[src/rtl/mem_bus_arbiter.sv]
// Two-port (fetch / load-store) arbiter onto one external memory bus, one transaction at a time.
// Grant one cycle after a request, ready one cycle after ACK_n low; requests on a busy port are dropped.
module mem_bus_arbiter #(
  parameter int BIT_WIDTH   = 32,
  parameter int TIMEOUT_CYC = 64,
  parameter int CNT_W       = 8
) (
  input  logic                 clk,
  input  logic                 rst,
  input  logic                 if_req,
  input  logic [BIT_WIDTH-1:0] if_addr,
  output logic                 if_ready,
  output logic [BIT_WIDTH-1:0] if_rdata,
  input  logic                 dm_req,
  input  logic                 dm_write,
  input  logic [1:0]           dm_size,
  input  logic [BIT_WIDTH-1:0] dm_addr,
  input  logic [BIT_WIDTH-1:0] dm_wdata,
  output logic                 dm_ready,
  output logic [BIT_WIDTH-1:0] dm_rdata,
  output logic                 err,
  output logic                 busy,
  output logic [BIT_WIDTH-1:0] MAD,
  output logic                 MREQ,
  output logic                 WRITE,
  output logic [1:0]           SIZE,
  output logic [BIT_WIDTH-1:0] MDT_o,
  output logic                 MDT_oe,
  input  logic [BIT_WIDTH-1:0] MDT_i,
  input  logic                 ACK_n
);

  typedef enum logic [1:0] {S_IDLE, S_IBUS, S_DBUS} state_t;

  localparam logic [CNT_W-1:0] WD_LAST = CNT_W'(TIMEOUT_CYC - 1);

  state_t               state_q, state_d;
  logic                 if_pend_q, dm_pend_q, last_dm_q;
  logic [BIT_WIDTH-1:0] if_addr_q, dm_addr_q, dm_wdata_q;
  logic                 dm_write_q;
  logic [1:0]           dm_size_q;
  logic [CNT_W-1:0]     wd_q;
  logic                 mreq_q, write_q;
  logic [1:0]           size_q;
  logic [BIT_WIDTH-1:0] mad_q, mdt_o_q, if_rdata_q, dm_rdata_q;
  logic                 if_ready_q, dm_ready_q, err_q;
  logic                 grant_if, grant_dm, done, tmo;

  always_comb begin
    state_d  = state_q;
    grant_if = 1'b0;
    grant_dm = 1'b0;
    done     = 1'b0;
    tmo      = 1'b0;
    case (state_q)
      S_IDLE: begin
        // On a contest, the port that did not win last time gets the bus.
        if (if_pend_q && (!dm_pend_q || last_dm_q)) begin
          grant_if = 1'b1;
          state_d  = S_IBUS;
        end else if (dm_pend_q) begin
          grant_dm = 1'b1;
          state_d  = S_DBUS;
        end
      end
      S_IBUS, S_DBUS: begin
        if (!ACK_n) begin
          done    = 1'b1;
          state_d = S_IDLE;
        end else if ((TIMEOUT_CYC != 0) && (wd_q == WD_LAST)) begin
          tmo     = 1'b1;
          state_d = S_IDLE;
        end
      end
      default: state_d = S_IDLE;
    endcase
  end

  always_ff @(posedge clk or negedge rst) begin
    if (!rst) begin
      state_q    <= S_IDLE;
      if_pend_q  <= 1'b0;
      dm_pend_q  <= 1'b0;
      last_dm_q  <= 1'b0;
      if_addr_q  <= '0;
      dm_addr_q  <= '0;
      dm_wdata_q <= '0;
      dm_write_q <= 1'b0;
      dm_size_q  <= 2'b00;
      wd_q       <= '0;
      mreq_q     <= 1'b0;
      write_q    <= 1'b0;
      size_q     <= 2'b00;
      mad_q      <= '0;
      mdt_o_q    <= '0;
      if_rdata_q <= '0;
      dm_rdata_q <= '0;
      if_ready_q <= 1'b0;
      dm_ready_q <= 1'b0;
      err_q      <= 1'b0;
    end else begin
      state_q    <= state_d;
      if_ready_q <= 1'b0;
      dm_ready_q <= 1'b0;
      err_q      <= 1'b0;

      if (grant_if) begin
        if_pend_q <= 1'b0;
      end else if (if_req && !if_pend_q && state_q != S_IBUS) begin
        if_pend_q <= 1'b1;
        if_addr_q <= if_addr;
      end

      if (grant_dm) begin
        dm_pend_q <= 1'b0;
      end else if (dm_req && !dm_pend_q && state_q != S_DBUS) begin
        dm_pend_q  <= 1'b1;
        dm_write_q <= dm_write;
        dm_size_q  <= dm_size;
        dm_addr_q  <= dm_addr;
        dm_wdata_q <= dm_wdata;
      end

      if (grant_if) begin
        last_dm_q <= 1'b0;
        mreq_q    <= 1'b1;
        write_q   <= 1'b0;
        size_q    <= 2'b00;
        mad_q     <= if_addr_q;
        mdt_o_q   <= '0;
        wd_q      <= '0;
      end else if (grant_dm) begin
        last_dm_q <= 1'b1;
        mreq_q    <= 1'b1;
        write_q   <= dm_write_q;
        size_q    <= dm_size_q;
        mad_q     <= dm_addr_q;
        mdt_o_q   <= dm_wdata_q;
        wd_q      <= '0;
      end else if (state_q != S_IDLE && ACK_n && !tmo) begin
        wd_q <= wd_q + CNT_W'(1);
      end

      if (done || tmo) begin
        mreq_q  <= 1'b0;
        write_q <= 1'b0;
        err_q   <= tmo;
        if (state_q == S_IBUS) begin
          if_ready_q <= 1'b1;
          if_rdata_q <= tmo ? '0 : MDT_i;
        end else begin
          dm_ready_q <= 1'b1;
          // A completed store leaves the last load result in place.
          if (tmo)           dm_rdata_q <= '0;
          else if (!write_q) dm_rdata_q <= MDT_i;
        end
      end
    end
  end

  assign if_ready = if_ready_q;
  assign if_rdata = if_rdata_q;
  assign dm_ready = dm_ready_q;
  assign dm_rdata = dm_rdata_q;
  assign err      = err_q;
  assign busy     = (state_q != S_IDLE);
  assign MAD      = mad_q;
  assign MREQ     = mreq_q;
  assign WRITE    = write_q;
  assign SIZE     = size_q;
  assign MDT_o    = mdt_o_q;
  assign MDT_oe   = mreq_q & write_q;

endmodule
[config.mk]
export PLATFORM = asap7
export DESIGN_NAME = mem_bus_arbiter
export DESIGN_NICKNAME = d
export VERILOG_FILES = /design/src/rtl/mem_bus_arbiter.sv
export SDC_FILE = /design/constraint.sdc
export NUM_CORES = 1
export LEC_CHECK = 0
export ABC_AREA = 1
export BUFFER_PORTS_ARGS = -buffer_cell BUFx2_ASAP7_75t_R
export CORE_MARGIN = 2.5
export CORE_UTILIZATION = 52
export CORNER = TC
export CTS_CLUSTER_SIZE = 8
export DETAILED_ROUTE_END_ITERATION = 8
export GPL_TIMING_DRIVEN = 0
export PLACE_DENSITY = 0.87
export SYNTH_ARGS = -nofsm -noshare
export SYNTH_HDL_FRONTEND = slang
export SYNTH_SLANG_ARGS = --single-unit
[constraint.sdc]
# times in ps, capacitances in fF
create_clock -name clk -period 380 [get_ports clk]
set_input_delay 19 -clock clk [delete_from_list [all_inputs] [get_ports clk]]
set_output_delay 19 -clock clk [all_outputs]
set_load 2 [all_outputs]
After elaboration in Yosys (flattened, before gate mapping)
Cells that the tools add are included.
{"block": "word_totals", "register_bits": 247, "latch_bits": 0, "ram_bits": 0, "romBits": 0, "output_inout_bits": 137, "word_cells": 101, "n_memories": 0}
{"block": "op_classes", "addsub": 1, "multipliers": 0, "div_mod_pow": 0, "n_lt_le_gt_ge": 0, "n_eq_ne": 8, "n_shift": 0, "muxes": 43, "bitwise": 4, "reduce_logical": 25}
{"operator": "32-bit two-way mux", "count": 7}
{"operator": "1-bit two-way mux", "count": 26}
{"operator": "8-bit two-way mux", "count": 3}
{"operator": "2-bit two-way mux", "count": 6}
{"operator": "8-bit by 1-bit adder with 8-bit output (second input constant)", "count": 1}
{"operator": "8-bit by 6-bit equality test with 1-bit output (second input constant)", "count": 1}
{"operator": "2-bit AND reduction", "count": 4}
{"operator": "2-bit nonzero test", "count": 4}
{"operator": "1-bit logical AND", "count": 7}
{"operator": "3-bit inequality test (second input constant)", "count": 2}
{"operator": "3-bit nonzero test", "count": 2}
{"operator": "2-bit by 1-bit inequality test with 1-bit output (second input constant)", "count": 2}
{"operator": "2-bit case mux with 2 select lines", "count": 1}
{"operator": "1-bit logical NOT", "count": 3}
{"operator": "1-bit inverter", "count": 3}
{"operator": "3-bit AND reduction", "count": 1}
{"operator": "2-bit by 1-bit equality test with 1-bit output (second input constant)", "count": 1}
{"operator": "2-bit equality test (second input constant)", "count": 1}
{"operator": "2-bit logical NOT", "count": 1}
{"operator": "1-bit logical OR", "count": 2}
{"operator": "2-bit inequality test (second input constant)", "count": 1}
{"operator": "2-bit OR reduction", "count": 1}
{"operator": "1-bit AND", "count": 1}

Logic depth before layout (Yosys ltp)
Gate-level depths: netlist (run 1).
{"block": "logic_depth", "depth_word": 9, "mapped_depth": 9, "ltp_nobuf": 8}

Worst setup path after synthesis (run 1)
No wires, ideal clock.
{"block": "synth_timing", "path_type": "register -> register", "startpoint": "register state_q[1]", "endpoint": "register dm_rdata_q[1] (netlist: dm_rdata[1])", "t_arrival_ps": 265.9, "slack_ps": 91.2, "stages_incl_launch_ff": 9, "period_less_slack_ps": 288.8, "path_cell_list": "DFFASRHQNx1 > INVx2 > NAND2x2 > AO21x2 > INVx2 > AOI21x1 > BUFx3 > OAI21x1 > OAI21x1"}
{"block": "synth_between", "elab_chain_len": 5, "elab_cells_between_ends": 10, "classes_between": "eq/ne (3); mux (3); bitwise (1); reduce/logical (3)"}
{"element": "start: declaration", "line": "37", "text": "state_t state_q, state_d;"}
{"element": "start signal: assignment", "line": "102", "text": "state_q <= state_d;"}
{"element": "2-bit by 1-bit equality test with 1-bit output / 2-bit equality test (equally long branches)", "line": "55, 148"}
{"element": "2-bit OR reduction", "line": "55", "text": "case (state_q)"}
{"element": "1-bit two-way mux", "line": "55"}
{"element": "2-bit by 1-bit inequality test with 1-bit output (no line) / 1-bit logical OR (equally long branches)"}
{"element": "3-bit AND reduction (no line)"}
{"element": "end signal: assignment", "line": "155", "text": "else if (!write_q) dm_rdata_q <= MDT_i;"}
{"element": "end: declaration", "line": "45", "text": "logic [BIT_WIDTH-1:0] mad_q, mdt_o_q, if_rdata_q, dm_rdata_q;"}
Several ways; a longest one is shown, not always the timed one.
A chain may end at the register's enable or synchronous reset.

Worst setup path after layout (run 1)
{"block": "layout_timing", "startpoint": "register state_q[1]", "endpoint": "register dm_wdata_q[2]"}
{"block": "layout_between", "elab_chain_len": 4, "elab_cells_between_ends": 6, "classes_between": "eq/ne (1); mux (1); bitwise (1); reduce/logical (3)"}
{"element": "2-bit logical NOT", "line": "55"}
{"element": "1-bit two-way mux", "line": "55"}
{"element": "1-bit inverter (no line)"}
{"element": "2-bit AND reduction (no line) (*)"}
{"element": "end signal: assignment", "line": "121", "text": "dm_wdata_q <= dm_wdata;"}
{"element": "end: declaration", "line": "39", "text": "logic [BIT_WIDTH-1:0] if_addr_q, dm_addr_q, dm_wdata_q;"}
Mark *: on every way between the ends. The rest lies on a longest branch, timed or not.

==> metrics.md, run 1 <==
| Metric | Value |
|---|---|
| Setup-failing EPs final | 0 |
| Largest net degree at the start of global routing | 93 |
| Die Area | 522 um^2 |
| Fin nets | 2260 |
| Initial Util | 0.531 |
| Final core utilization | 0.782 |
| 1st-pass router iterations | 6 |
| Reg area | 93.6 um^2 |
| Worst-Skew Late Latency | 98 ps |
| Cell variety after synth | 29 |
| # rows | 65 |
| Critical Path End | dm_wdata_q[2] |
| Leak pwr | 161 nW |
| Outcome | finished with violations |
| Worst-Margin Slew | ~170 ps |
| Switch Pwr | between 1.5 and 2 mW |
| WS Path Type | flip-flop to flip-flop |
| YS warnings | 1 |
| Final Power | 4.15 mW |
| Syn Area/Cell | 0.155 um^2 |
| M2 wire length | ~1600 um |
| Clock Tree Buf Depth | 3 |
| Max VDD drop | 5290 uV |
| Multi-input logic area | 56.4 um^2 |
| GRT Total Usage | 0.117 |
| Slew margin rel. | 0.476 |
| First-pass GRT wire length | 7890 um |
| Setup WS post-layout | 29.2 ps |
| R2r setup slk | just under 30 ps |
| Core area | 312 um^2 |
| Net Sw Frac | 0.405 |
| Crit path time final | around 350 ps |
| Cells after Synth | between 1000 and 1500 |
| CTS tree | done |
| Drc violations | 0 |
| DRT iter0 DRCs | 433 |
| Die extent in y | 22.8 um |
| Gr ovfl total | 0 |
| Clock power share | 0.147 |
| CTS root buffer | BUFx4 |
| Worst setup startpoint | state_q[1] |
| Layout Area Growth over Synthesis | 47.3% |
| RSZ-0062 raised after global routing | no |
| Reg-to-reg critical path endpoint | dm_wdata_q[2] |
| Comb pwr share | 0.485 |
| Worst Path Arrival | 428 ps |
| Final Hold Viols | 1 |
| Sequential share of power | 0.368 |
| HPWL after detailed placement | between 3000 and 4000 um |
| Sequential-to-total area share from yosys stat | 0.565 |
| Vias | ~16000 |
| Fillers | slightly above 1000 |
| GP Congestion | 0.567 |
| Final period util | 0.923 |
| Final WL | 6190 um |
| Routed wl M3 | 3070 um |
| CP startpoint kind | flip-flop |
| Final setup TNS | 0 ps |
| Diodes inserted | 0 |
| Die W | between 20 and 25 um |
| Post-DRT Antenna Nets | 0 |
| Setup crit end kind | flip-flop |
| CP max FO | 10 |
| Port Buffer Count | about 270 |
| Internal | ~2.5 mW |
| Cts bufs inserted | 36 |
| CTS H-tree depth | 2 |
| M4 routed WL | between 1000 and 1500 um |
| Pre-CTS setup slack | around 57 ps |
| WL/cell | 2.75 um |
| Reg2reg start | state_q[1] |
| Worst reg2reg path depth | 8 |
| # IOs | 273 |
| Worst-path clk slew | 13 ps |
| Req. time, crit path | 457 ps |
| Failing checks | negative hold slack |
| Vias per cell | 7.10 |
| Hold WC Path Type | input pin to flip-flop |
| Pwr Density | 17000 nW/um^2 |
| Clock sinks | 247 |
| Share of cells above drive strength 1 | 0.427 |
| #FFs+latches synth | 247 |
| Max-cap violation count | 0 |
| Slew Viols, Final | 0 |
| WHS | -0.310 ps |
| Clk_skew | about 11 ps |
| Syn Std Cell Area | 166 um^2 |
| Vias in the first global route | about 14000 |
| Achievable Freq | ~2900 MHz |
-- metrics by stage --
step           instances  hold WS [ps]  instance area (um^2)
4_1_cts             2109         -41.0                   233
5_1_grt             2255         -1.49                   244
2_1_floorplan       1313         -2.16                   176
6_report            2255        -0.310                   244
3_5_place_dp        1717          36.7                   201
3_3_place_gp        1715          43.6                   200
-- cells by family (layout without fill, tap and decap cells) --
logic type	count (synthesis)	after routing	share of synthesized area
buf+inv	290	1102	0.0934
compound gates	324	324	0.224
other cells	1	247	0.000264
simple gates	201	201	0.113
flops	247	247	0.565
xor+xnor	4	4	0.00387
-- cells in the final DEF (no fill, tap or decap), types with 4 or more instances in the layout --
cell type,instances
BUFx6f,5
AOI21x1,7
TIEHIx1,247
AND3x1,36
OA21x2,4
BUFx2,819
NAND2x1,12
BUFx3,15
OR4x1,32
BUFx4,5
NOR2x1,108
AOI221x1,31
NAND2x2,5
OAI21x1,111
AO21x1,135
AO22x1,34
DFFASRHQNx1,247
INVx1,216
BUFx8,33
-- registers in the layout, summed over array words and instances, names as in the netlist, 2 cells and up --
signal	flops
MAD	32
MDT_o	32
SIZE	2
dm_addr_q	32
dm_rdata	32
dm_size_q	2
dm_wdata_q	32
if_addr_q	32
if_rdata	32
state_q	2
wd_q	8
-- cell type report --
class	count	share of cell area
multi-input cells	529	0.231
tie cells	247	0.0443
plain buffers	71	0.0240
flip-flops and latches	247	0.384
clock inverters	1	0.000299
repair buffers	773	0.235
clock buffers	38	0.0264
well taps	130	0.0155
inverters	219	0.0394
-- power groups by stage --
stage	sequential, mW	combinational [mW]	clock, mW
6_report	1.53	2.01	0.610
5_1_grt	1.54	2.08	0.626
4_1_cts	1.49	1.87	0.589
3_5_place_dp	1.50	1.64	0
3_3_place_gp	1.50	1.60	0
2_1_floorplan	1.47	1.21	0
-- worst max-delay path, cell delays in order, from the launching register on --
cell and delay, ps:
DFFASRHQNx1 84, INVx2 31, NAND2x2 26, AND3x1 29, BUFx2 35, BUFx3 40, BUFx3 36, AO21x1 27
BUFx2 20
-- routing by layer --
metal,vias to the layer above,GRT usage
M1,5298,-
M5,8,0.0380
M3,2208,0.247
M7,-,0
M6,2,0
M2,8174,0.234
M4,318,0.0512
-- worst min-delay path by stage --
stage / from / to / slack [ps] / cells past startpoint
after floorplan: rst / MAD[0] / -2 / 0
after global placement: dm_addr[25] / dm_addr_q[25] / 44 / 2
after detailed placement: rst / dm_wdata_q[8] / 37 / 1
after CTS: MDT_i[12] / dm_rdata[12] / -41 / 4
after global routing: dm_addr[5] / dm_addr_q[5] / -1 / 5
final: ACK_n / if_rdata[31] / -0.3 / 5
-- cells in the mapped netlist (all sizes together) --
master     count  area (um^2)
AND2           2        0.233
AND3          36         3.15
AO21         136         11.9
AO22          34         4.46
AOI21          7        0.816
AOI22          1        0.146
AOI221        31         6.33
BUF           71         5.85
DFFASRHQN    247         93.6
INV          219         9.62
NAND2         17         1.78
NOR2         111         9.89
NOR3           1        0.292
OA21           4        0.408
OAI21        111         12.9
OR2            1       0.0875
OR3            1       0.0875
OR4           32         3.27
TIEHI          1       0.0437
XNOR2          1        0.160
XOR2           3        0.481
-- what timing repair did --
action / CTS / global route
hold buffers: 353 / 146
hold endpoints to repair: 267 / 135
setup buffers: 0 / 0
No activity file was read; power rests on OpenSTA's default activity.
==> run 2, diff against run 1 <==
- BUFFER_PORTS_ARGS: -buffer_cell BUFx2_ASAP7_75t_R -> not set
- DONT_BUFFER_PORTS: not set -> 1
- GPL_TIMING_DRIVEN: 0 -> 1
- PLACE_DENSITY: 0.87 -> 0.8
==> metrics.md, run 2 (synthesized netlist as in run 1, its figures left out) <==
| Metric | Value |
|---|---|
| Share of cells above drive strength 1 | 0.372 (-0.0548) |
| CP cell instances | INVx2, NAND2x2, AND3x1, BUFx10, NOR2x1, AO21x1, BUFx2, BUFx2 |
| Final cell count without fillers | 2068 (-8.3%) |
| Clock Tree Buf Depth | 3 (unchanged) |
| Worst Path Arrival | 535 ps (+107 ps) |
| Final period util | 1.19 (+0.262) |
| Vias | 14700 (-7.9%) |
| Worst-Margin Slew | 374 ps (+206 ps) |
| Crit path time final | 451 ps (+99.7 ps) |
| Vias per cell | 7.13 (+0.43%) |
| Core area | 312 um^2 (unchanged) |
| CTS root buffer | BUFx4 |
| Initial Util | 0.531 (unchanged) |
| Cts bufs inserted | 36 (unchanged) |
| Reg area | 93.6 um^2 (unchanged) |
| CP most frequent cell | BUFx2 |
| # IOs | 273 (unchanged) |
| CP max FO | 105 (+95) |
| Gr ovfl total | 0 (unchanged) |
| HPWL after detailed placement | 2780 um (-14%) |
| Die extent in y | 22.8 um (unchanged) |
| Setup-failing EPs final | 38 (+38) |
| Failing checks | negative hold slack, max-slew violations, negative setup slack |
| WHS | -21.9 ps (-21.6 ps) |
| Diodes inserted | 0 (unchanged) |
| Outcome | finished with violations |
| Max VDD drop | 6380 uV (+20%) |
| Final Hold Viols | 58 (+57) |
| Post-cts hold buffer count | 288 (-18%) |
| Post-DRT Antenna Nets | 0 (unchanged) |
| # rows | 65 (unchanged) |
| Commonest non-fill, non-tap cells in the layout | BUFx2, DFFASRHQNx1, TIEHIx1 |
| Delay of the slowest critical-path stage | 85 ps (about the same) |
| Fillers | 1053 (+3.4%) |
| Vias in the first global route | 11000 (-19%) |
| Drc violations | 0 (unchanged) |
| DP Cell Count | 1392 (-19%) |
| Setup crit end kind | flip-flop |
| Multi-input logic area | 56.5 um^2 (about the same) |
| Pwr Density | 17600 nW/um^2 (+3.2%) |
| Slew Viols, Final | 56 (+56) |
| Most common cell after layout, fill and taps aside | BUFx2 |
| Placed cell areas | 177 um^2 (-12%) |
| Leak pwr | 148 nW (-7.8%) |
| 1st-pass router iterations | 4 (-2) |
| Clk_skew | 9.22 ps (-1.52 ps) |
| Post-CTS setup buffer count | 0 (unchanged) |
| Largest net degree at the start of global routing | 237 (+150%) |
| Setup WS post-layout | -70.5 ps (-99.7 ps) |
| Port Buffer Count | 0 (-100%) |
| WL/cell | 2.69 um (-2.1%) |
| Layout Area Growth over Synthesis | 39.4% |
| Final Power | 4.05 mW (-2.4%) |
| Pre-CTS setup slack | 61.0 ps (+3.96 ps) |
| Fin nets | 2073 (-8.3%) |
| Finished Cell Area | 231 um^2 (-5.4%) |
| CTS H-tree depth | 2 (unchanged) |
| R2r setup slk | -71 ps (-100 ps) |
| Worst-path clk slew | 14 ps (about the same) |
| Slew margin rel. | -0.168 (-0.644) |
| Achievable Freq | 2220 MHz (-22%) |
| First-pass GRT wire length | 6410 um (-19%) |
| Hold WC Path Type | input pin to flip-flop |
| WS Path Type | flip-flop to flip-flop |
| Req. time, crit path | 464 ps (+7 ps) |
| Final WL | 5560 um (-10%) |
| Max-cap violation count | 0 (unchanged) |
| GRT Total Usage | 0.0941 (-0.0230) |
| CP startpoint kind | flip-flop |
| Worst-Skew Late Latency | 95 ps (-3 ps) |
| Slowest cell on the critical path | DFFASRHQNx1 |
| Clock sinks | 247 (unchanged) |
| CTS tree | done |
| Die Area | 522 um^2 (unchanged) |
| GP Congestion | 0.571 (+0.78%) |
| Die W | 22.8 um (unchanged) |
| DRT iter0 DRCs | 387 (-11%) |
run 2: cell types whose count changed in the layout (fill, tap and decap cells not counted), moves of 2 or more:
cell / change
BUFx4f: -2
BUFx6f: +3
BUFx3: -4
BUFx2: -185
run 2: worst paths after layout:
check                             start        endpoint  cells after the start
max in group asynchronous           rst  dm_wdata_q[14]                      5
min in group asynchronous           rst     dm_rdata[3]                      4
setup / recovery             state_q[1]   dm_wdata_q[7]                      8
hold reg to reg            if_rdata[29]    if_rdata[29]                      1
setup reg to reg             state_q[1]   dm_wdata_q[7]                      8
hold / removal                 MDT_i[3]     dm_rdata[3]                      5
run 2: stage by stage:
step / utilization / TNS (ps)
final: 0.740 / -1386
after global routing: 0.740 / -111
after CTS: 0.655 / 0
after detailed placement: 0.567 / 0
after global placement: 0.567 / 0
after floorplan: - / 0
run 2: power breakdown:
part / leakage (nW) / internal (mW) / total (mW) / switching (mW)
Clock: 8.86 / 0.328 / 0.604 / 0.277
Combinational: 97.5 / 0.845 / 1.92 / 1.08
Sequential: 41.9 / 1.25 / 1.52 / 0.270
Total: 148 / 2.43 / 4.05 / 1.63
run 2: metal layers:
metal,wire length (um),up-vias,global-route usage,share of wire
M7,0,-,0,0
M6,3,0,0,0.00054
M5,283,4,0.0303,0.051
M4,1040,248,0.0614,0.19
M3,2780,1804,0.181,0.50
M2,1460,7764,0.191,0.26
M1,-,4924,-,-
run 2: area by class of cell:
type / count / area share
Timing Repair Buffer: 657 / 0.217
Clock buffer: 38 / 0.0279
Multi-Input combinational cell: 529 / 0.245
Clock inverter: 1 / 0.000316
Tie cell: 247 / 0.0468
Tap cell: 130 / 0.0164
Inverter: 219 / 0.0417
Sequential cell: 247 / 0.406
run 2: worst max-delay path: cells and delay by family, from the launching register on:
family,cells,cell delay (ps)
AND/OR/NAND/NOR,3,111
buffers and inverters,4,96
flip-flops,1,85
AO/OA/AOI/OAI,1,31
==> run 3, diff against run 2 <==
--- a/config.mk
+++ b/config.mk
@@ -14,5 +14,5 @@
 export DONT_BUFFER_PORTS = 1
 export GPL_TIMING_DRIVEN = 1
-export PLACE_DENSITY = 0.8
+export PLACE_DENSITY = 0.71
 export SYNTH_ARGS = -nofsm -noshare
 export SYNTH_HDL_FRONTEND = slang
==> constraint.sdc (replaced) <==
# times in ps, capacitances in fF
create_clock -name clk -period 380 [get_ports clk]
set_input_delay 19 -clock clk [delete_from_list [all_inputs] [get_ports clk]]
set_output_delay 19 -clock clk [all_outputs]
set_load 0.5 [all_outputs]
==> metrics.md, run 3 (synthesized netlist as in run 1, its figures left out) <==
| Metric | Value |
|---|---|
| Achievable Freq | 2690 MHz (+21%) |
| Vias in the first global route | 10800 (-2.1%) |
| Clock Tree Buf Depth | 3 (unchanged) |
| DP Cell Count | 1388 (-0.29%) |
| Worst reg2reg path depth | 8 (unchanged) |
| CP max FO | 101 (-3.8%) |
| CP startpoint kind | flip-flop |
| Sequential share of power | 0.387 (+0.011) |
| Clock power share | 0.156 (+0.007) |
| Final cell count without fillers | 2065 (-0.15%) |
| Crit path time final | 372 ps (-78.2 ps) |
| Hold path depth | 3 (-2) |
| Final Hold Viols | 53 (-8.6%) |
| Worst-Skew Late Latency | 93 ps (about the same) |
| Max VDD drop | 6210 uV (-2.6%) |
| CP most frequent cell | BUFx2 |
| Fillers | 1216 (+15%) |
| Max-cap violation count | 0 (unchanged) |
| Die Area | 522 um^2 (unchanged) |
| CP cell instances | INVx2, NAND2x2, AND3x1, BUFx10, NOR2x1, AO21x1, BUFx2, BUFx2 |
| Layout Area Growth over Synthesis | 39.1% |
| Share of cells above drive strength 1 | 0.371 (-0.000974) |
| First-pass GRT wire length | 6100 um (-4.8%) |
| Hold WC Path Type | input pin to flip-flop |
| Post-cts hold buffer count | 289 (+0.35%) |
| CP delay by family, top | buffers and inverters |
| GP Congestion | 0.567 (-0.82%) |
| CTS root buffer | BUFx4 |
| Core area | 312 um^2 (unchanged) |
| Worst Path Arrival | 457 ps (-78 ps) |
| Vias | 13900 (-5.6%) |
| Net Sw Frac | 0.368 (-0.0330) |
| Commonest non-fill, non-tap cells in the layout | BUFx2, DFFASRHQNx1, TIEHIx1 |
| Failing checks | negative hold slack |
| Die W | 22.8 um (unchanged) |
| Leak pwr | 147 nW (-0.63%) |
| # IOs | 273 (unchanged) |
| Die extent in y | 22.8 um (unchanged) |
| Cts bufs inserted | 36 (unchanged) |
| Worst Path Buf+Inv | 4 (unchanged) |
| Fin nets | 2069 (-0.19%) |
| Pwr Density | 16900 nW/um^2 (-3.7%) |
| 1st-pass router iterations | 4 (unchanged) |
| Switch Pwr | 1.43 mW (-12%) |
| Worst-path clk slew | 14 ps (about the same) |
| WS Path Type | flip-flop to flip-flop |
| Final Power | 3.89 mW (-3.9%) |
| Internal | 2.46 mW (+1.4%) |
| GRT Total Usage | 0.0895 (-0.00457) |
| Setup crit end kind | flip-flop |
| Outcome | finished with violations |
| Req. time, crit path | 464 ps (about the same) |
| Worst-Margin Slew | 215 ps (-159 ps) |
| WL/cell | 2.36 um (-12%) |
| Comb pwr share | 0.458 (-0.017) |
| WHS | -33.4 ps (-11.5 ps) |
| Clock sinks | 247 (unchanged) |
| Post-DRT Antenna Nets | 0 (unchanged) |
| Final WL | 4870 um (-12%) |
| Slew Viols, Final | 0 (-100%) |
| Final period util | 0.980 (-0.206) |
| CTS tree | done |
| Slowest cell on the critical path | DFFASRHQNx1 |
| Most common cell after layout, fill and taps aside | BUFx2 |
| Delay of the slowest critical-path stage | 84 ps (about the same) |
| Multi-input logic area | 56.5 um^2 (unchanged) |
| Clk_skew | 7.79 ps (-1.43 ps) |
| Gr ovfl total | 0 (unchanged) |
| Setup-failing EPs final | 0 (-100%) |
| Final core utilization | 0.739 (-0.00159) |
| Reg area | 93.6 um^2 (unchanged) |
| Drc violations | 0 (unchanged) |
| Largest net degree at the start of global routing | 210 (-11%) |
| RSZ-0062 raised after global routing | no |
| Port Buffer Count | 0 (unchanged) |
| Diodes inserted | 0 (unchanged) |
| DRT iter0 DRCs | 403 (+4.1%) |
| Levels on crit path | 8 (unchanged) |
| # rows | 65 (unchanged) |
| Slew margin rel. | 0.328 (+0.497) |
| Final setup TNS | 0 ps (+1386 ps) |
| CTS H-tree depth | 2 (unchanged) |
| Post-CTS setup buffer count | 0 (unchanged) |
| Initial Util | 0.531 (unchanged) |
| Vias per cell | 6.74 (-5.5%) |
| HPWL after detailed placement | 2730 um (-1.7%) |
run 3: path summary, 6_finish.rpt:
| kind | end | slack, ps | from |
|---|---|---|---|
| max | dm_wdata_q[13] | 8 | state_q[1] |
| max in group asynchronous | MDT_o[2] | 285 | rst |
| min reg2reg | if_rdata[3] | 56 | if_rdata[3] |
| min | if_addr_q[5] | -33 | if_addr[5] |
| max reg2reg | dm_wdata_q[13] | 8 | state_q[1] |
| min in group asynchronous | if_rdata[4] | -21 | rst |
run 3: final cells by class:
cell class              count  share of cell area
inverters                 219              0.0418
well taps                 130              0.0165
flip-flops and latches    247               0.407
repair buffers            653               0.214
multi-input cells         529               0.245
clock buffers              40              0.0295
tie cells                 247              0.0469
run 3: metrics by stage:
stage	setup slack [ps]	area, um^2
CTS	49.4	204
finish	7.73	230
global route	3.81	230
global placement	60.4	176
detailed placement	55.6	176
floorplan	91.2	176
run 3: power by group through the flow:
stage          clock (mW)  sequential (mW)  combinational, mW
2_1_floorplan           0             1.47               1.09
3_3_place_gp            0             1.50               1.20
3_5_place_dp            0             1.50               1.22
4_1_cts             0.606             1.49               1.49
5_1_grt             0.634             1.52               1.87
6_report            0.606             1.51               1.78
run 3: layer usage:
metal	up-vias	wire length (um)	track usage
M1	4917	-	-
M2	7419	1480	0.191
M3	1373	2390	0.170
M4	205	754	0.0493
M5	0	245	0.0310
M6	0	0	0
M7	-	0	0
run 3: worst min-delay path: stages:
cell,delay [ps]
BUFx2,15
AO21x1,19
BUFx2,18
